File: src/rtl/spi_word_assembler.sv
// rtl/spi_word_assembler.sv - packs synchronised SPI bytes MSB-first into words and buffers them in a show-ahead FIFO
module spi_word_assembler #(
    parameter int WORD_BYTES     = 4,
    parameter int TIMEOUT_CYCLES = 64,
    parameter int FIFO_DEPTH     = 4
) (
    input  logic                              clk_sys,
    input  logic                              rst,
    input  logic [7:0]                        byte_in,
    input  logic                              byte_valid,
    output logic [WORD_BYTES*8-1:0]           word_out,
    output logic                              word_valid,
    input  logic                              word_ready,
    output logic                              frame_error,
    output logic                              overflow,
    output logic [$clog2(FIFO_DEPTH):0]       fifo_level
);

    localparam int WW = WORD_BYTES * 8;
    localparam int CW = $clog2(WORD_BYTES + 1);
    localparam int TW = $clog2(TIMEOUT_CYCLES + 1);
    localparam int PW = $clog2(FIFO_DEPTH);
    localparam int LW = PW + 1;

    typedef enum logic {
        S_IDLE,
        S_COLLECT
    } state_t;

    state_t            state_q, state_d;
    logic [WW-1:0]     shift_q, shift_d;
    logic [CW-1:0]     count_q, count_d;
    logic [TW-1:0]     timer_q, timer_d;
    logic              frame_error_q, frame_error_d;
    logic              push_req;
    logic [WW-1:0]     push_word;

    logic [WW-1:0]     mem_q [FIFO_DEPTH];
    logic [WW-1:0]     mem_d [FIFO_DEPTH];
    logic [PW-1:0]     wr_ptr_q, wr_ptr_d;
    logic [PW-1:0]     rd_ptr_q, rd_ptr_d;
    logic [PW-1:0]     rd_next;
    logic [LW-1:0]     level_q, level_d;
    logic [WW-1:0]     word_out_q, word_out_d;
    logic              overflow_q, overflow_d;
    logic              pop;
    logic              full;
    logic              push_ok;

    // Assembler FSM: shift bytes in, push on the last byte, abandon partial words on timeout
    always_comb begin
        state_d       = state_q;
        shift_d       = shift_q;
        count_d       = count_q;
        timer_d       = timer_q;
        frame_error_d = 1'b0;
        push_req      = 1'b0;
        push_word     = {shift_q[WW-9:0], byte_in};
        case (state_q)
            S_IDLE: begin
                if (byte_valid) begin
                    shift_d = {{(WW-8){1'b0}}, byte_in};
                    count_d = CW'(1);
                    timer_d = '0;
                    state_d = S_COLLECT;
                end
            end
            S_COLLECT: begin
                // A byte arriving on the expiry cycle wins over the timeout
                if (byte_valid) begin
                    timer_d = '0;
                    shift_d = push_word;
                    if (count_q + CW'(1) == CW'(WORD_BYTES)) begin
                        push_req = 1'b1;
                        count_d  = '0;
                        state_d  = S_IDLE;
                    end else begin
                        count_d = count_q + CW'(1);
                    end
                end else if (timer_q == TW'(TIMEOUT_CYCLES - 1)) begin
                    frame_error_d = 1'b1;
                    count_d       = '0;
                    timer_d       = '0;
                    state_d       = S_IDLE;
                end else begin
                    timer_d = timer_q + TW'(1);
                end
            end
            default: state_d = S_IDLE;
        endcase
    end

    // FIFO bookkeeping: a full FIFO still accepts a push when the head pops in the same cycle
    always_comb begin
        pop        = (level_q != '0) && word_ready;
        full       = (level_q == LW'(FIFO_DEPTH));
        push_ok    = push_req && (!full || pop);
        overflow_d = overflow_q | (push_req && full && !pop);
        rd_next    = rd_ptr_q + PW'(1);
        mem_d      = mem_q;
        wr_ptr_d   = wr_ptr_q;
        rd_ptr_d   = rd_ptr_q;
        word_out_d = word_out_q;
        if (push_ok) begin
            mem_d[wr_ptr_q] = push_word;
            wr_ptr_d        = wr_ptr_q + PW'(1);
        end
        if (pop) begin
            rd_ptr_d = rd_next;
        end
        level_d = level_q + LW'(push_ok) - LW'(pop);
        // Registered head: load the pushed word into an empty FIFO, or the next entry after a pop
        if (level_q == '0) begin
            if (push_ok) begin
                word_out_d = push_word;
            end
        end else if (pop) begin
            if (level_q == LW'(1)) begin
                if (push_ok) begin
                    word_out_d = push_word;
                end
            end else begin
                word_out_d = mem_q[rd_next];
            end
        end
    end

    // State register with synchronous active-high reset
    always_ff @(posedge clk_sys) begin
        if (rst) begin
            state_q       <= S_IDLE;
            shift_q       <= '0;
            count_q       <= '0;
            timer_q       <= '0;
            frame_error_q <= 1'b0;
            wr_ptr_q      <= '0;
            rd_ptr_q      <= '0;
            level_q       <= '0;
            word_out_q    <= '0;
            overflow_q    <= 1'b0;
        end else begin
            state_q       <= state_d;
            shift_q       <= shift_d;
            count_q       <= count_d;
            timer_q       <= timer_d;
            frame_error_q <= frame_error_d;
            wr_ptr_q      <= wr_ptr_d;
            rd_ptr_q      <= rd_ptr_d;
            level_q       <= level_d;
            word_out_q    <= word_out_d;
            overflow_q    <= overflow_d;
        end
    end

    // Word storage needs no reset; occupancy is tracked by the pointers
    always_ff @(posedge clk_sys) begin
        mem_q <= mem_d;
    end

    assign word_out    = word_out_q;
    assign word_valid  = (level_q != '0);
    assign frame_error = frame_error_q;
    assign overflow    = overflow_q;
    assign fifo_level  = level_q;

endmodule

File: config.mk
export PLATFORM = ihp-sg13g2
export DESIGN_NAME = spi_word_assembler
export DESIGN_NICKNAME = d
export VERILOG_FILES = /design/src/rtl/spi_word_assembler.sv
export SDC_FILE = /design/constraint.sdc
export NUM_CORES = 1
export LEC_CHECK = 0
export ABC_AREA = 1
export BUFFER_PORTS_ARGS = -buffer_cell sg13g2_buf_2
export CAP_MARGIN = 20
export CORE_ASPECT_RATIO = 0.6
export CORE_MARGIN = 25
export CORE_UTILIZATION = 45
export CTS_CLUSTER_SIZE = 7
export DETAILED_ROUTE_END_ITERATION = 8
export PLACE_DENSITY = 0.72
export SKIP_CTS_REPAIR_TIMING = 1
export SKIP_LAST_GASP = 1
export SLEW_MARGIN = 25
export SYNTH_ARGS = -nofsm -noshare
export SYNTH_HDL_FRONTEND = slang
export SYNTH_SLANG_ARGS = --single-unit
File: constraint.sdc
create_clock -name clk_sys -period 2.6 [get_ports clk_sys]
set_input_delay 0.52 -clock clk_sys [delete_from_list [all_inputs] [get_ports clk_sys]]
set_output_delay 0.52 -clock clk_sys [all_outputs]
set_load 0.03 [all_outputs]
**Word level (Yosys, flattened, before mapping)**

Cells that the tools add are included.

- Bits in registers: 204
- Bits in latches: 0
- Memory bits (writable): 0
- Bits in read-only memories: 0
- Input port bits: 12
- Output and inout port bits: 38
- Logic and storage cells: 79
- Memories kept: 0

- Add/sub/neg operators: 6
- $mul: 0
- Div/mod/pow operators: 0
- $lt $le $gt $ge: 3
- Eq/ne operators: 7
- Shift operators: 0
- Multiplexer cells: 31
- Bitwise logic cells: 4
- Reductions and logical operators: 14

Operators by type and width:

| operator | count |
|---|---|
| 32-bit 2-to-1 mux | 7 |
| 128-bit bitwise mux | 1 |
| 32-bit binary-select mux with 2-bit select | 1 |
| 32-bit demux with 2-bit select | 1 |
| 24-bit 2-to-1 mux | 2 |
| 24-bit case mux with 2 select lines | 1 |
| 7-bit 2-to-1 mux | 3 |
| 7-bit case mux with 2 select lines | 1 |
| 3-bit 2-to-1 mux | 4 |
| 1-bit 2-to-1 mux | 8 |
| 7-bit by 1-bit adder with 7-bit output, second input constant | 1 |
| 7-bit by 6-bit == test with 1-bit output, second input constant | 1 |
| 3-bit == test, second input constant | 2 |
| 3-bit greater-or-equal comparator, second input constant | 2 |
| 2-bit NOT with 3-bit output | 2 |
| 3-bit case mux with 2 select lines | 1 |
| 1-bit logical AND | 5 |
| 2-bit by 1-bit adder with 2-bit output, second input constant | 2 |
| 2-bit inequality test, second input constant | 2 |
| 2-bit AND reduction | 2 |
| 3-bit by 1-bit adder with 3-bit output | 1 |
| 3-bit by 1-bit adder with 3-bit output, second input constant | 1 |
| 3-bit by 1-bit == test with 1-bit output, second input constant | 1 |
| 3-bit zero test | 1 |
| other kinds (11) | 12 |

**Longest topological paths before layout**

Gate-level depths: netlist (run 1).

- Depth in word-level cells: 10
- Gate-level depth with buffers: 11
- Depth with buffers taken out: 10

**Least setup slack after synthesis (run 1)**

OpenSTA, ideal clock, no wires.

- Kind: input to register
- Start point: in byte_valid
- End point: reg word_out_q[14] (netlist: word_out[14])
- Setup time: 0.124 ns
- Arrival: 1.324 ns
- Required time: 2.476 ns
- Path slack: 1.152 ns
- Cell stages on the path: 11
- Path buffers: 4
- Path through: buf_8 > nand3_1 > nor2_2 > nand2_2 > buf_4 > a22oi_1 > buf_8 > inv_2 > buf_8 > a21oi_1 > a21oi_1

- Longest elaborated chain between the ends: 7

RTL lines:

| element | line | text |
|---|---|---|
| start: declaration | 10 | `input logic byte_valid,` |
| 1-bit 2-to-1 mux * | 70 | `if (byte_valid) begin` |
| 1-bit 2-to-1 mux * | 59 | `case (state_q)` |
| 1-bit logical AND * | 97 | `push_ok = push_req && (!full \|\| pop);` |
| 32-bit 2-to-1 mux * | n/a |  |
| 32-bit 2-to-1 mux (2 in a row) | n/a |  |
| 32-bit 2-to-1 mux * | n/a |  |
| end signal: assignment | 150 | `word_out_q <= word_out_d;` |
| end: declaration | 44 | `logic [WW-1:0] word_out_q, word_out_d;` |

Mark *: on every way between the ends. The rest lies on a longest branch, timed or not. The select of a mux whose other input is x is not followed.
A chain may end at the register's enable or synchronous reset.

**Worst setup path after layout (run 1)**

- Start point: in byte_valid
- End point: reg word_out_q[18] (netlist: word_out[18])

Same word-level chain as after synthesis.

==> run_results.csv, run 1 <==
group,metric,value,unit
critical_path,endpoint_kind,"flip-flop",
global_route,use_metal4,0,%
timing,fmax,0.573,GHz
route,vias,7436,
critical_path,crit_arrival,1900,ps
placement,post_dp_cell_area,18700,µm²
timing,worst_pin_slew,499,ps
final_layout,syn_to_final_growth,20.0,%
timing,setup_tns,0,ps
status,outcome,"complete, no violations",
global_route,grt-ovfl-total,0,
global_route,use_metal3,13.4,%
final_layout,diodes,0,
route,drt_iter0_drc,319,
clocking,clk_latency,290,ps
global_route,top_usage_layer,"Metal2",
critical_path,critical_path.slowest_cell,"buf_1",
critical_path,crit_chain,"buf_2 -> nand3_1 -> nor2_2 -> nand2_2 -> a22oi_1 -> buf_1 -> buf_1 -> buf_1 -> o21ai_1 -> a21oi_1",
clocking,clk_pin_slew_worst_paths,30,ps
placement,port_buffers,49,
power,p_sw_share,22.5,%
critical_path,r2r_end,"word_out[18]$_SDFFE_PP0P_",
critical_path,cp.depth,10,
floorplan,core_area,36900,µm²
final_layout,final_cell_mix,"o21ai_1 (206), nand2_1 (205), dfrbpq_1 (204), tiehi (204), buf_1 (103)",
critical_path,r2r-start,"rd_ptr_q[1]$_SDFFE_PP0P_",
floorplan,initial_core_util,46.1,%
final_layout,final_area,20400,µm²
power,p_leak,1130,nW
critical_path,crit_path_start_kind,"input port",
critical_path,cp-endpoint,"word_out[18]$_SDFFE_PP0P_",
power,pwr-share-comb,14.7,%
final_layout,drive_gt1_share,8.19,%
global_route,grt_max_degree,9,
critical_path,required,2750,ps
floorplan,die_area,60500,µm²
yosys,yosysTopAreaCell,"dfrbpq_1",
critical_path,max_stage_delay,260,ps
yosys,synth_area_leaders,"dfrbpq_1 (59%), o21ai_1 (11%), nand2_1 (8.7%)",
yosys,synth_cell_types,25,
critical_path,path_max_fanout,8,
yosys,yosysSeqAreaShare,58.7,%
route,firstDrtPassIters,5,
final_layout,nNetsFinal,1329,
final_layout,layout_commonest_cell,"o21ai_1",
route,drc_errors,0,
floorplan,die_y,201,µm
critical_path,cp-startpoint,"byte_valid",
global_route,grt_usage,7.21,%
timing,drv_fanout,0,
power,seqPwrFrac,51.6,%
timing,hold_viol_final,0,
power,p_int,7.09,mW
route,viasPerCell,5.64,
yosys,syn_area,17000,µm²
route,wl_per_cell,24.9,µm
critical_path,reg2reg_slack,890,ps
floorplan,die_width,301,µm
route,routed_wl,32800,µm
floorplan,rows,39,
critical_path,worst_path_most_repeated_cell,"buf_1",
floorplan,num_tap_cells,0,
floorplan,ios,50,
yosys,yosys_warnings,1,
timing,setup_viol,0,
clocking,cts.sinks,204,
worst_hold_path,hold_class,"flip-flop to flip-flop",
yosys,synthCells,995,
placement,gp_congestion,0.498,
placement,dp.final_hpwl,25000,µm
timing,relSlewSlack,80.1,%
critical_path,ff2ff_path_depth,9,
yosys,ys_seq_elements,204,
job,drv_cap,0,
yosys,avgSynthCellArea,17.1,µm²
timing,timing.final.crit_share,67.2,%
power,p_sw,2.06,mW
global_route,grtUsagemetal2,15.6,%
power,clkPwrFrac,33.7,%
clocking,numCtsBuffers,39,
clocking,cts_root_buf,"buf_8",
clocking,cts.path.max_buffers,3,
yosys,yosys.area.top_type_share,58.7,%
global_route,antenna_found_initial,0,
power,ir_worst_vdd,14100,µV
route,ant_nets,0,
clocking,cts_tree,"built",
critical_path,crit_family,"buffers and inverters",
clocking,htreeDepth,3,
timing,skew,6.41,ps
critical_path,crit_buf_inv,4,
timing,timing.final.crit_period,1750,ps
timing,slew_viol_final,0,
global_route,grt_first_pass_wirelength,51300,µm
power,powerDensity,447,nW/µm²
timing,rsz0062_at_grt,"false",
global_route,grt_pass1_vias,7898,
critical_path,critical_path_class,"input port to flip-flop",
## power groups by stage
stage          Sequential (mW)  Clock, mW  Combinational [mW]
6_report                  4.72       3.08                1.34
5_1_grt                   4.74       3.24                1.50
4_1_cts                   4.72       3.12                1.36
3_5_place_dp              4.75          0                1.35
3_3_place_gp              4.75          0                1.33
2_1_floorplan             4.92          0               0.752
## cells by family (layout without fill, tap and decap cells)
family	after synthesis	in the layout	synth area share (%)
compound gates	339	339	19.4
xor+xnor	2	2	0.170
buf+inv	135	256	7.69
flops	204	204	58.7
other cells	1	204	0.0426
simple gates	314	314	14.0
## flip-flops by register name (all words and copies together), names as in the netlist
register,cells
timer_q,7
overflow,1
shift_q,24
state_q,1
wr_ptr_q,2
rd_ptr_q,2
frame_error,1
fifo_level,3
count_q,3
word_out,32
mem_q,128
## how the worst min path moves through the flow
stage / endpoint / start / slack [ps] / cells after the start
after floorplan: count_q[2]$_SDFFE_PP0P_ / count_q[2]$_SDFFE_PP0P_ / 260 / 2
after global placement: mem_q[33]$_DFFE_PP_ / mem_q[33]$_DFFE_PP_ / 280 / 2
after detailed placement: mem_q[35]$_DFFE_PP_ / mem_q[35]$_DFFE_PP_ / 280 / 2
after CTS: mem_q[62]$_DFFE_PP_ / mem_q[62]$_DFFE_PP_ / 290 / 2
after global routing: mem_q[37]$_DFFE_PP_ / mem_q[37]$_DFFE_PP_ / 300 / 2
final: mem_q[121]$_DFFE_PP_ / mem_q[121]$_DFFE_PP_ / 290 / 2
## synthesized netlist by cell type
cell type / count
xor2_1: 2
nor2_2: 3
nand2_2: 8
nor4_1: 1
o21ai_1: 206
buf_2: 22
nand2_1: 205
tiehi: 1
a21oi_1: 55
and3_1: 1
nor2b_1: 10
nor2b_2: 1
a22oi_1: 54
dfrbpq_1: 204
nand3_1: 6
buf_8: 17
nor3_1: 9
a221oi_1: 23
nor2_1: 63
buf_1: 21
inv_2: 2
buf_4: 16
a21oi_2: 1
nand2b_1: 7
inv_1: 57
## metal layers
metal | routed length, µm | vias up
Metal2 | 15900 | 3360
Metal5 | 0 | -
Metal3 | 16500 | 92
Metal1 | - | 3984
Metal4 | 408 | 0
## tightest hold or removal path: cells and delay by family, from the launching register on
kind | cells | cell delay (ps)
DFF | 1 | 170
and+or+nand+nor | 1 | 40
AOI/OAI and AO/OA | 1 | 40
## stage by stage
stage	hold slack (ps)	instances	setup WS, ps	utilization (%)	power, mW
floorplan	264	1198	1150	-	5.67
global placement	276	1276	663	50.7	6.09
detailed placement	281	1276	576	50.7	6.10
CTS	289	1319	886	55.4	9.20
global route	298	1319	739	55.4	9.48
finish	287	1319	854	55.4	9.15
## final cells by class
class,instances,area (µm²)
multi-input combinational,655,5720
fill,2037,16500
timing repair buffer,154,1210
clock buffer,42,1710
sequential,204,9990
tie,204,1480
clock inverter,1,5.44
inverter,59,325
Power figures use the tool's default switching activity.
==> run 2, diff against run 1 <==
--- a/config.mk
+++ b/config.mk
@@ -13,7 +13,7 @@
 export CORE_UTILIZATION = 45
 export CTS_CLUSTER_SIZE = 7
 export DETAILED_ROUTE_END_ITERATION = 8
-export PLACE_DENSITY = 0.72
+export PLACE_DENSITY = 0.74
 export SKIP_CTS_REPAIR_TIMING = 1
 export SKIP_LAST_GASP = 1
 export SLEW_MARGIN = 25
==> constraint.sdc (replaced) <==
create_clock -name clk_sys -period 1.54 [get_ports clk_sys]
set_input_delay 0.308 -clock clk_sys [delete_from_list [all_inputs] [get_ports clk_sys]]
set_output_delay 0.308 -clock clk_sys [all_outputs]
set_load 0.03 [all_outputs]
==> run_results.csv, run 2 (synthesis results as in run 1) <==
group,metric,value,unit
critical_path,critical_path.slowest_cell,"dfrbpq_1",
critical_path,r2r-start,"rd_ptr_q[1]$_SDFFE_PP0P_",
critical_path,crit_buf_inv,3,
critical_path,reg2reg_slack,90,ps
placement,port_buffers,49,
power,clkPwrFrac,33.3,%
floorplan,initial_core_util,46.1,%
final_layout,layout_commonest_cell,"o21ai_1",
timing,hold_viol_final,0,
timing,timing.final.crit_share,94.1,%
route,viasPerCell,5.57,
worst_hold_path,worstHoldStart,"byte_in[2]",
global_route,antenna_found_initial,0,
critical_path,crit_arrival,1610,ps
route,firstDrtPassIters,5,
clocking,cts_tree,"built",
global_route,grt_first_pass_wirelength,51700,µm
clocking,cts_root_buf,"buf_8",
route,vias,7522,
power,power,15.6,mW
final_layout,syn_to_final_growth,22.5,%
route,drc_errors,0,
timing,skew,13.2,ps
timing,worst_pin_slew,231,ps
final_layout,diodes,0,
critical_path,path_max_fanout,8,
final_layout,nNetsFinal,1360,
final_layout,final_cell_mix,"o21ai_1 (206), nand2_1 (205), tiehi (204), dfrbpq_1 (203), buf_1 (98)",
placement,place_ws,-114,ps
route,drt_iter0_drc,322,
floorplan,rows,39,
status,outcome,"complete, no violations",
global_route,grt-ovfl-total,0,
route,ant_nets,0,
timing,slew_viol_final,0,
critical_path,crit_path_start_kind,"flip-flop",
critical_path,required,1700,ps
power,seqPwrFrac,50.9,%
timing,final.setup.worst_slack,90.5,ps
clocking,clk_latency,290,ps
floorplan,ios,50,
floorplan,die_y,201,µm
floorplan,die_width,301,µm
worst_hold_path,hold-path-endpoint,"word_out[2]$_SDFFE_PP0P_",
worst_hold_path,whs_path_depth,3,
floorplan,core_area,36900,µm²
global_route,grt_usage,7.26,%
timing,timing.final.crit_period,1450,ps
placement,dp.final_hpwl,25300,µm
power,p_leak,1120,nW
final_layout,drive_gt1_share,10.7,%
floorplan,num_tap_cells,0,
critical_path,max_stage_delay,310,ps
final_layout,nFillCells,2016,
route,wl_per_cell,24.4,µm
power,p_sw_share,22.5,%
timing,relSlewSlack,90.8,%
power,p_int,12.1,mW
clocking,numCtsBuffers,39,
power,pwr-share-comb,15.9,%
final_layout,largest_reg_flops,128,
power,p_sw,3.52,mW
worst_hold_path,hold_class,"input port to flip-flop",
job,drv_cap,0,
final_layout,regMostFlops,"mem_q",
critical_path,ff2ff_path_depth,10,
clocking,cts.sinks,204,
critical_path,crit_family,"buffers and inverters",
global_route,grt_pass1_vias,7974,
clocking,cts.path.max_buffers,3,
power,ir_worst_vdd,9920,µV
clocking,htreeDepth,3,
critical_path,cp-startpoint,"rd_ptr_q[1]$_SDFFE_PP0P_",
route,routed_wl,33000,µm
timing,rsz0062_at_grt,"false",
critical_path,endpoint_kind,"flip-flop",
floorplan,die_area,60500,µm²
placement,gp_congestion,0.499,
final_layout,fin_util,56.5,%
timing,drv_fanout,0,
clocking,clk_pin_slew_worst_paths,30,ps
power,powerDensity,749,nW/µm²
timing,fmax,0.690,GHz
timing,setup_viol,0,
critical_path,crit_chain,"inv_1 -> nor2_1 -> buf_1 -> buf_2 -> a22oi_1 -> o21ai_1 -> nand2_1 -> o21ai_1 -> nor2_1 -> nor3_1",
critical_path,critical_path_class,"flip-flop to flip-flop",
critical_path,r2r_end,"word_out[30]$_SDFFE_PP0P_",
global_route,grt_max_degree,9,
timing,setup_tns,0,ps
==> run 2: cell count changes in the layout (fill, tap and decap cells not counted) <==
cell / previous run / this run
buf_8: 9 / 16
buf_1: 103 / 98
buf_2: 51 / 75
dfrbpq_2: 0 / 1
buf_4: 0 / 5
dfrbpq_1: 204 / 203
==> run 2: cell type report <==
type	count	area [µm²]	share of cell area, %
flip-flops and latches	204	10000	47.9
multi-input cells	655	5720	27.4
clock buffers	42	1710	8.19
repair buffers	185	1630	7.81
tie cells	204	1480	7.09
inverters	59	325	1.56
clock inverters	1	5.44	0.0261
==> run 2: per-layer routing <==
layer | wire length [µm] | track usage (%) | up-vias
Metal5 | 0 | 0 | -
Metal4 | 415 | 0 | 0
Metal3 | 16600 | 13.6 | 98
Metal2 | 15900 | 15.6 | 3376
Metal1 | - | - | 4048
==> run 2: worst register-to-register path, stage delays in order, from the launching register on <==
cell and delay [ps]:
dfrbpq_1 310, inv_1 100, nor2_1 90, buf_1 200
buf_2 190, a22oi_1 100, o21ai_1 60, nand2_1 60
o21ai_1 50, nor2_1 60, nor3_1 80
==> run 2: how the worst max path moves through the flow <==
stage,end,slack [ps],cells after the start
final,word_out[30]$_SDFFE_PP0P_,90,10
after global routing,word_out[14]$_SDFFE_PP0P_,0.4,9
after CTS,word_out[7]$_SDFFE_PP0P_,-50,9
after detailed placement,word_out[7]$_SDFFE_PP0P_,-110,10
after global placement,mem_q[5]$_DFFE_PP_,50,9
after floorplan,word_out[14]$_SDFFE_PP0P_,300,11
==> run 2: power groups by stage <==
stage,Sequential (mW),Combinational (mW),Clock (mW)
after floorplan,8.30,1.27,0
after global placement,8.02,2.39,0
after detailed placement,8.02,2.46,0
after CTS,7.97,2.47,5.25
after global routing,8.00,2.73,5.47
final,7.96,2.48,5.20
==> run 2: per-stage QoR <==
step | hold WS (ps) | std cells | instance area, µm²
after floorplan | 264 | 1198 | 18500
after CTS | 207 | 1349 | 20800
final | 235 | 1350 | 20900
after detailed placement | 281 | 1306 | 19100
after global routing | 227 | 1350 | 20900
after global placement | 278 | 1304 | 19100
==> run 3, diff against run 2 <==
--- a/config.mk
+++ b/config.mk
@@ -14,6 +14,7 @@
 export CTS_CLUSTER_SIZE = 7
 export DETAILED_ROUTE_END_ITERATION = 8
 export PLACE_DENSITY = 0.74
+export REMOVE_ABC_BUFFERS = 1
 export SKIP_CTS_REPAIR_TIMING = 1
 export SKIP_LAST_GASP = 1
 export SLEW_MARGIN = 25
==> run_results.csv, run 3 (synthesis results as in run 1) <==
group,metric,value,unit
status,outcome,"complete, no violations",
floorplan,core_area,36900,µm²
timing,fmax,0.721,GHz
placement,dp.final_hpwl,24400,µm
final_layout,diodes,0,
timing,hold_viol_final,0,
final_layout,nNetsFinal,1350,
final_layout,regMostFlops,"mem_q",
critical_path,crit_arrival,1550,ps
clocking,clk_latency,290,ps
timing,relSlewSlack,90.0,%
route,routed_wl,32200,µm
floorplan,die_area,60500,µm²
final_layout,multiInputGateArea,5720,µm²
clocking,cts.sinks,204,
route,viasPerCell,5.53,
global_route,grt_usage,7.01,%
timing,setup_viol,0,
clocking,cts_tree,"built",
floorplan,rows,39,
timing,hold_slack,208,ps
timing,drv_fanout,0,
critical_path,critical_path_class,"flip-flop to flip-flop",
floorplan,ios,50,
timing,rsz0062_at_grt,"false",
timing,final.setup.worst_slack,153,ps
worst_hold_path,hold_class,"input port to flip-flop",
route,firstDrtPassIters,4,
final_layout,final_cell_mix,"o21ai_1 (206), nand2_1 (205), dfrbpq_1 (204), tiehi (204), buf_1 (96)",
global_route,grt_first_pass_wirelength,49900,µm
critical_path,required,1710,ps
critical_path,path_max_fanout,7,
job,drv_cap,0,
timing,slew_viol_final,0,
route,drc_errors,0,
power,ir_worst_vdd,12000,µV
global_route,grt_pass1_vias,7788,
final_layout,syn_to_final_growth,21.9,%
critical_path,endpoint_kind,"flip-flop",
global_route,grt-ovfl-total,0,
timing,skew,6.78,ps
placement,place_ws,51.4,ps
timing,timing.final.crit_period,1390,ps
power,p_leak,1120,nW
final_layout,largest_reg_flops,128,
timing,timing.final.crit_share,90.1,%
floorplan,initial_core_util,46.1,%
floorplan,die_width,301,µm
clocking,cts.path.max_buffers,3,
route,wl_metal2,15600,µm
route,vias,7411,
clocking,clk_pin_slew_worst_paths,20,ps
clocking,cts_root_buf,"buf_8",
route,drt_iter0_drc,328,
route,ant_nets,0,
timing,worst_pin_slew,250,ps
route,wl_per_cell,24.0,µm
clocking,htreeDepth,3,
floorplan,die_y,201,µm
final_layout,nFillCells,2004,
global_route,grt_max_degree,9,
route,metal3_wirelength,16100,µm
final_layout,drive_gt1_share,10.1,%
placement,gp_congestion,0.493,
critical_path,crit_path_start_kind,"flip-flop",
power,powerDensity,749,nW/µm²
floorplan,num_tap_cells,0,
clocking,numCtsBuffers,39,
placement,port_buffers,49,
final_layout,layout_commonest_cell,"o21ai_1",
final_layout,seqCellArea,9990,µm²
global_route,antenna_found_initial,0,
route,wl_metal4,404,µm
run 3: critical path: stages, from the launching register on:
cell,delay [ps]
dfrbpq_1,200
inv_1,120
nor2_1,190
buf_1,180
buf_1,190
nor2_1,70
a221oi_1,100
nand2_1,80
nand2_1,70
a21oi_1,60
run 3: worst paths after layout:
| kind | startpoint | end | slack (ps) | cells after the start |
|---|---|---|---|---|
| min reg2reg | mem_q[99]$_DFFE_PP_ | mem_q[99]$_DFFE_PP_ | 290 | 2 |
| min | rst | timer_q[3]$_SDFFE_PP0P_ | 210 | 2 |
| max | rd_ptr_q[1]$_SDFFE_PP0P_ | word_out[10]$_SDFFE_PP0P_ | 150 | 9 |
| max reg2reg | rd_ptr_q[1]$_SDFFE_PP0P_ | word_out[10]$_SDFFE_PP0P_ | 150 | 9 |
run 3: through the flow:
| step | total power, mW | setup TNS, ps | std cells | util [%] | area, µm² |
|---|---|---|---|---|---|
| final | 15.6 | 0 | 1340 | 56.2 | 20800 |
| after global placement | 10.4 | 0 | 1295 | 51.5 | 19000 |
| after global routing | 16.1 | 0 | 1340 | 56.2 | 20800 |
| after CTS | 15.6 | 0 | 1338 | 56.2 | 20800 |
| after floorplan | 9.35 | -104750 | 1122 | - | 17500 |
| after detailed placement | 10.4 | 0 | 1295 | 51.5 | 19000 |
run 3: final cells by class:
cell class	count	share of cell area, %
Timing Repair Buffer	175	7.39
Multi-Input combinational cell	655	27.6
Tie cell	204	7.13
Inverter	59	1.56
Clock buffer	42	8.23
Clock inverter	1	0.0262
Sequential cell	204	48.1
run 3: where the power goes:
group,internal (mW),switching (mW),total (mW)
Sequential,7.77,0.171,7.95
Combinational,0.787,1.63,2.42
Clock,3.53,1.66,5.19
run 3: metal layers:
metal   global-route usage [%]  part of all wire [%]  vias up
Metal4                   0.102                   1.3        3
Metal2                    15.1                    49     3318
Metal3                    13.0                    50       67
Metal5                       0                 0.040        -
Metal1                       -                     -     4023
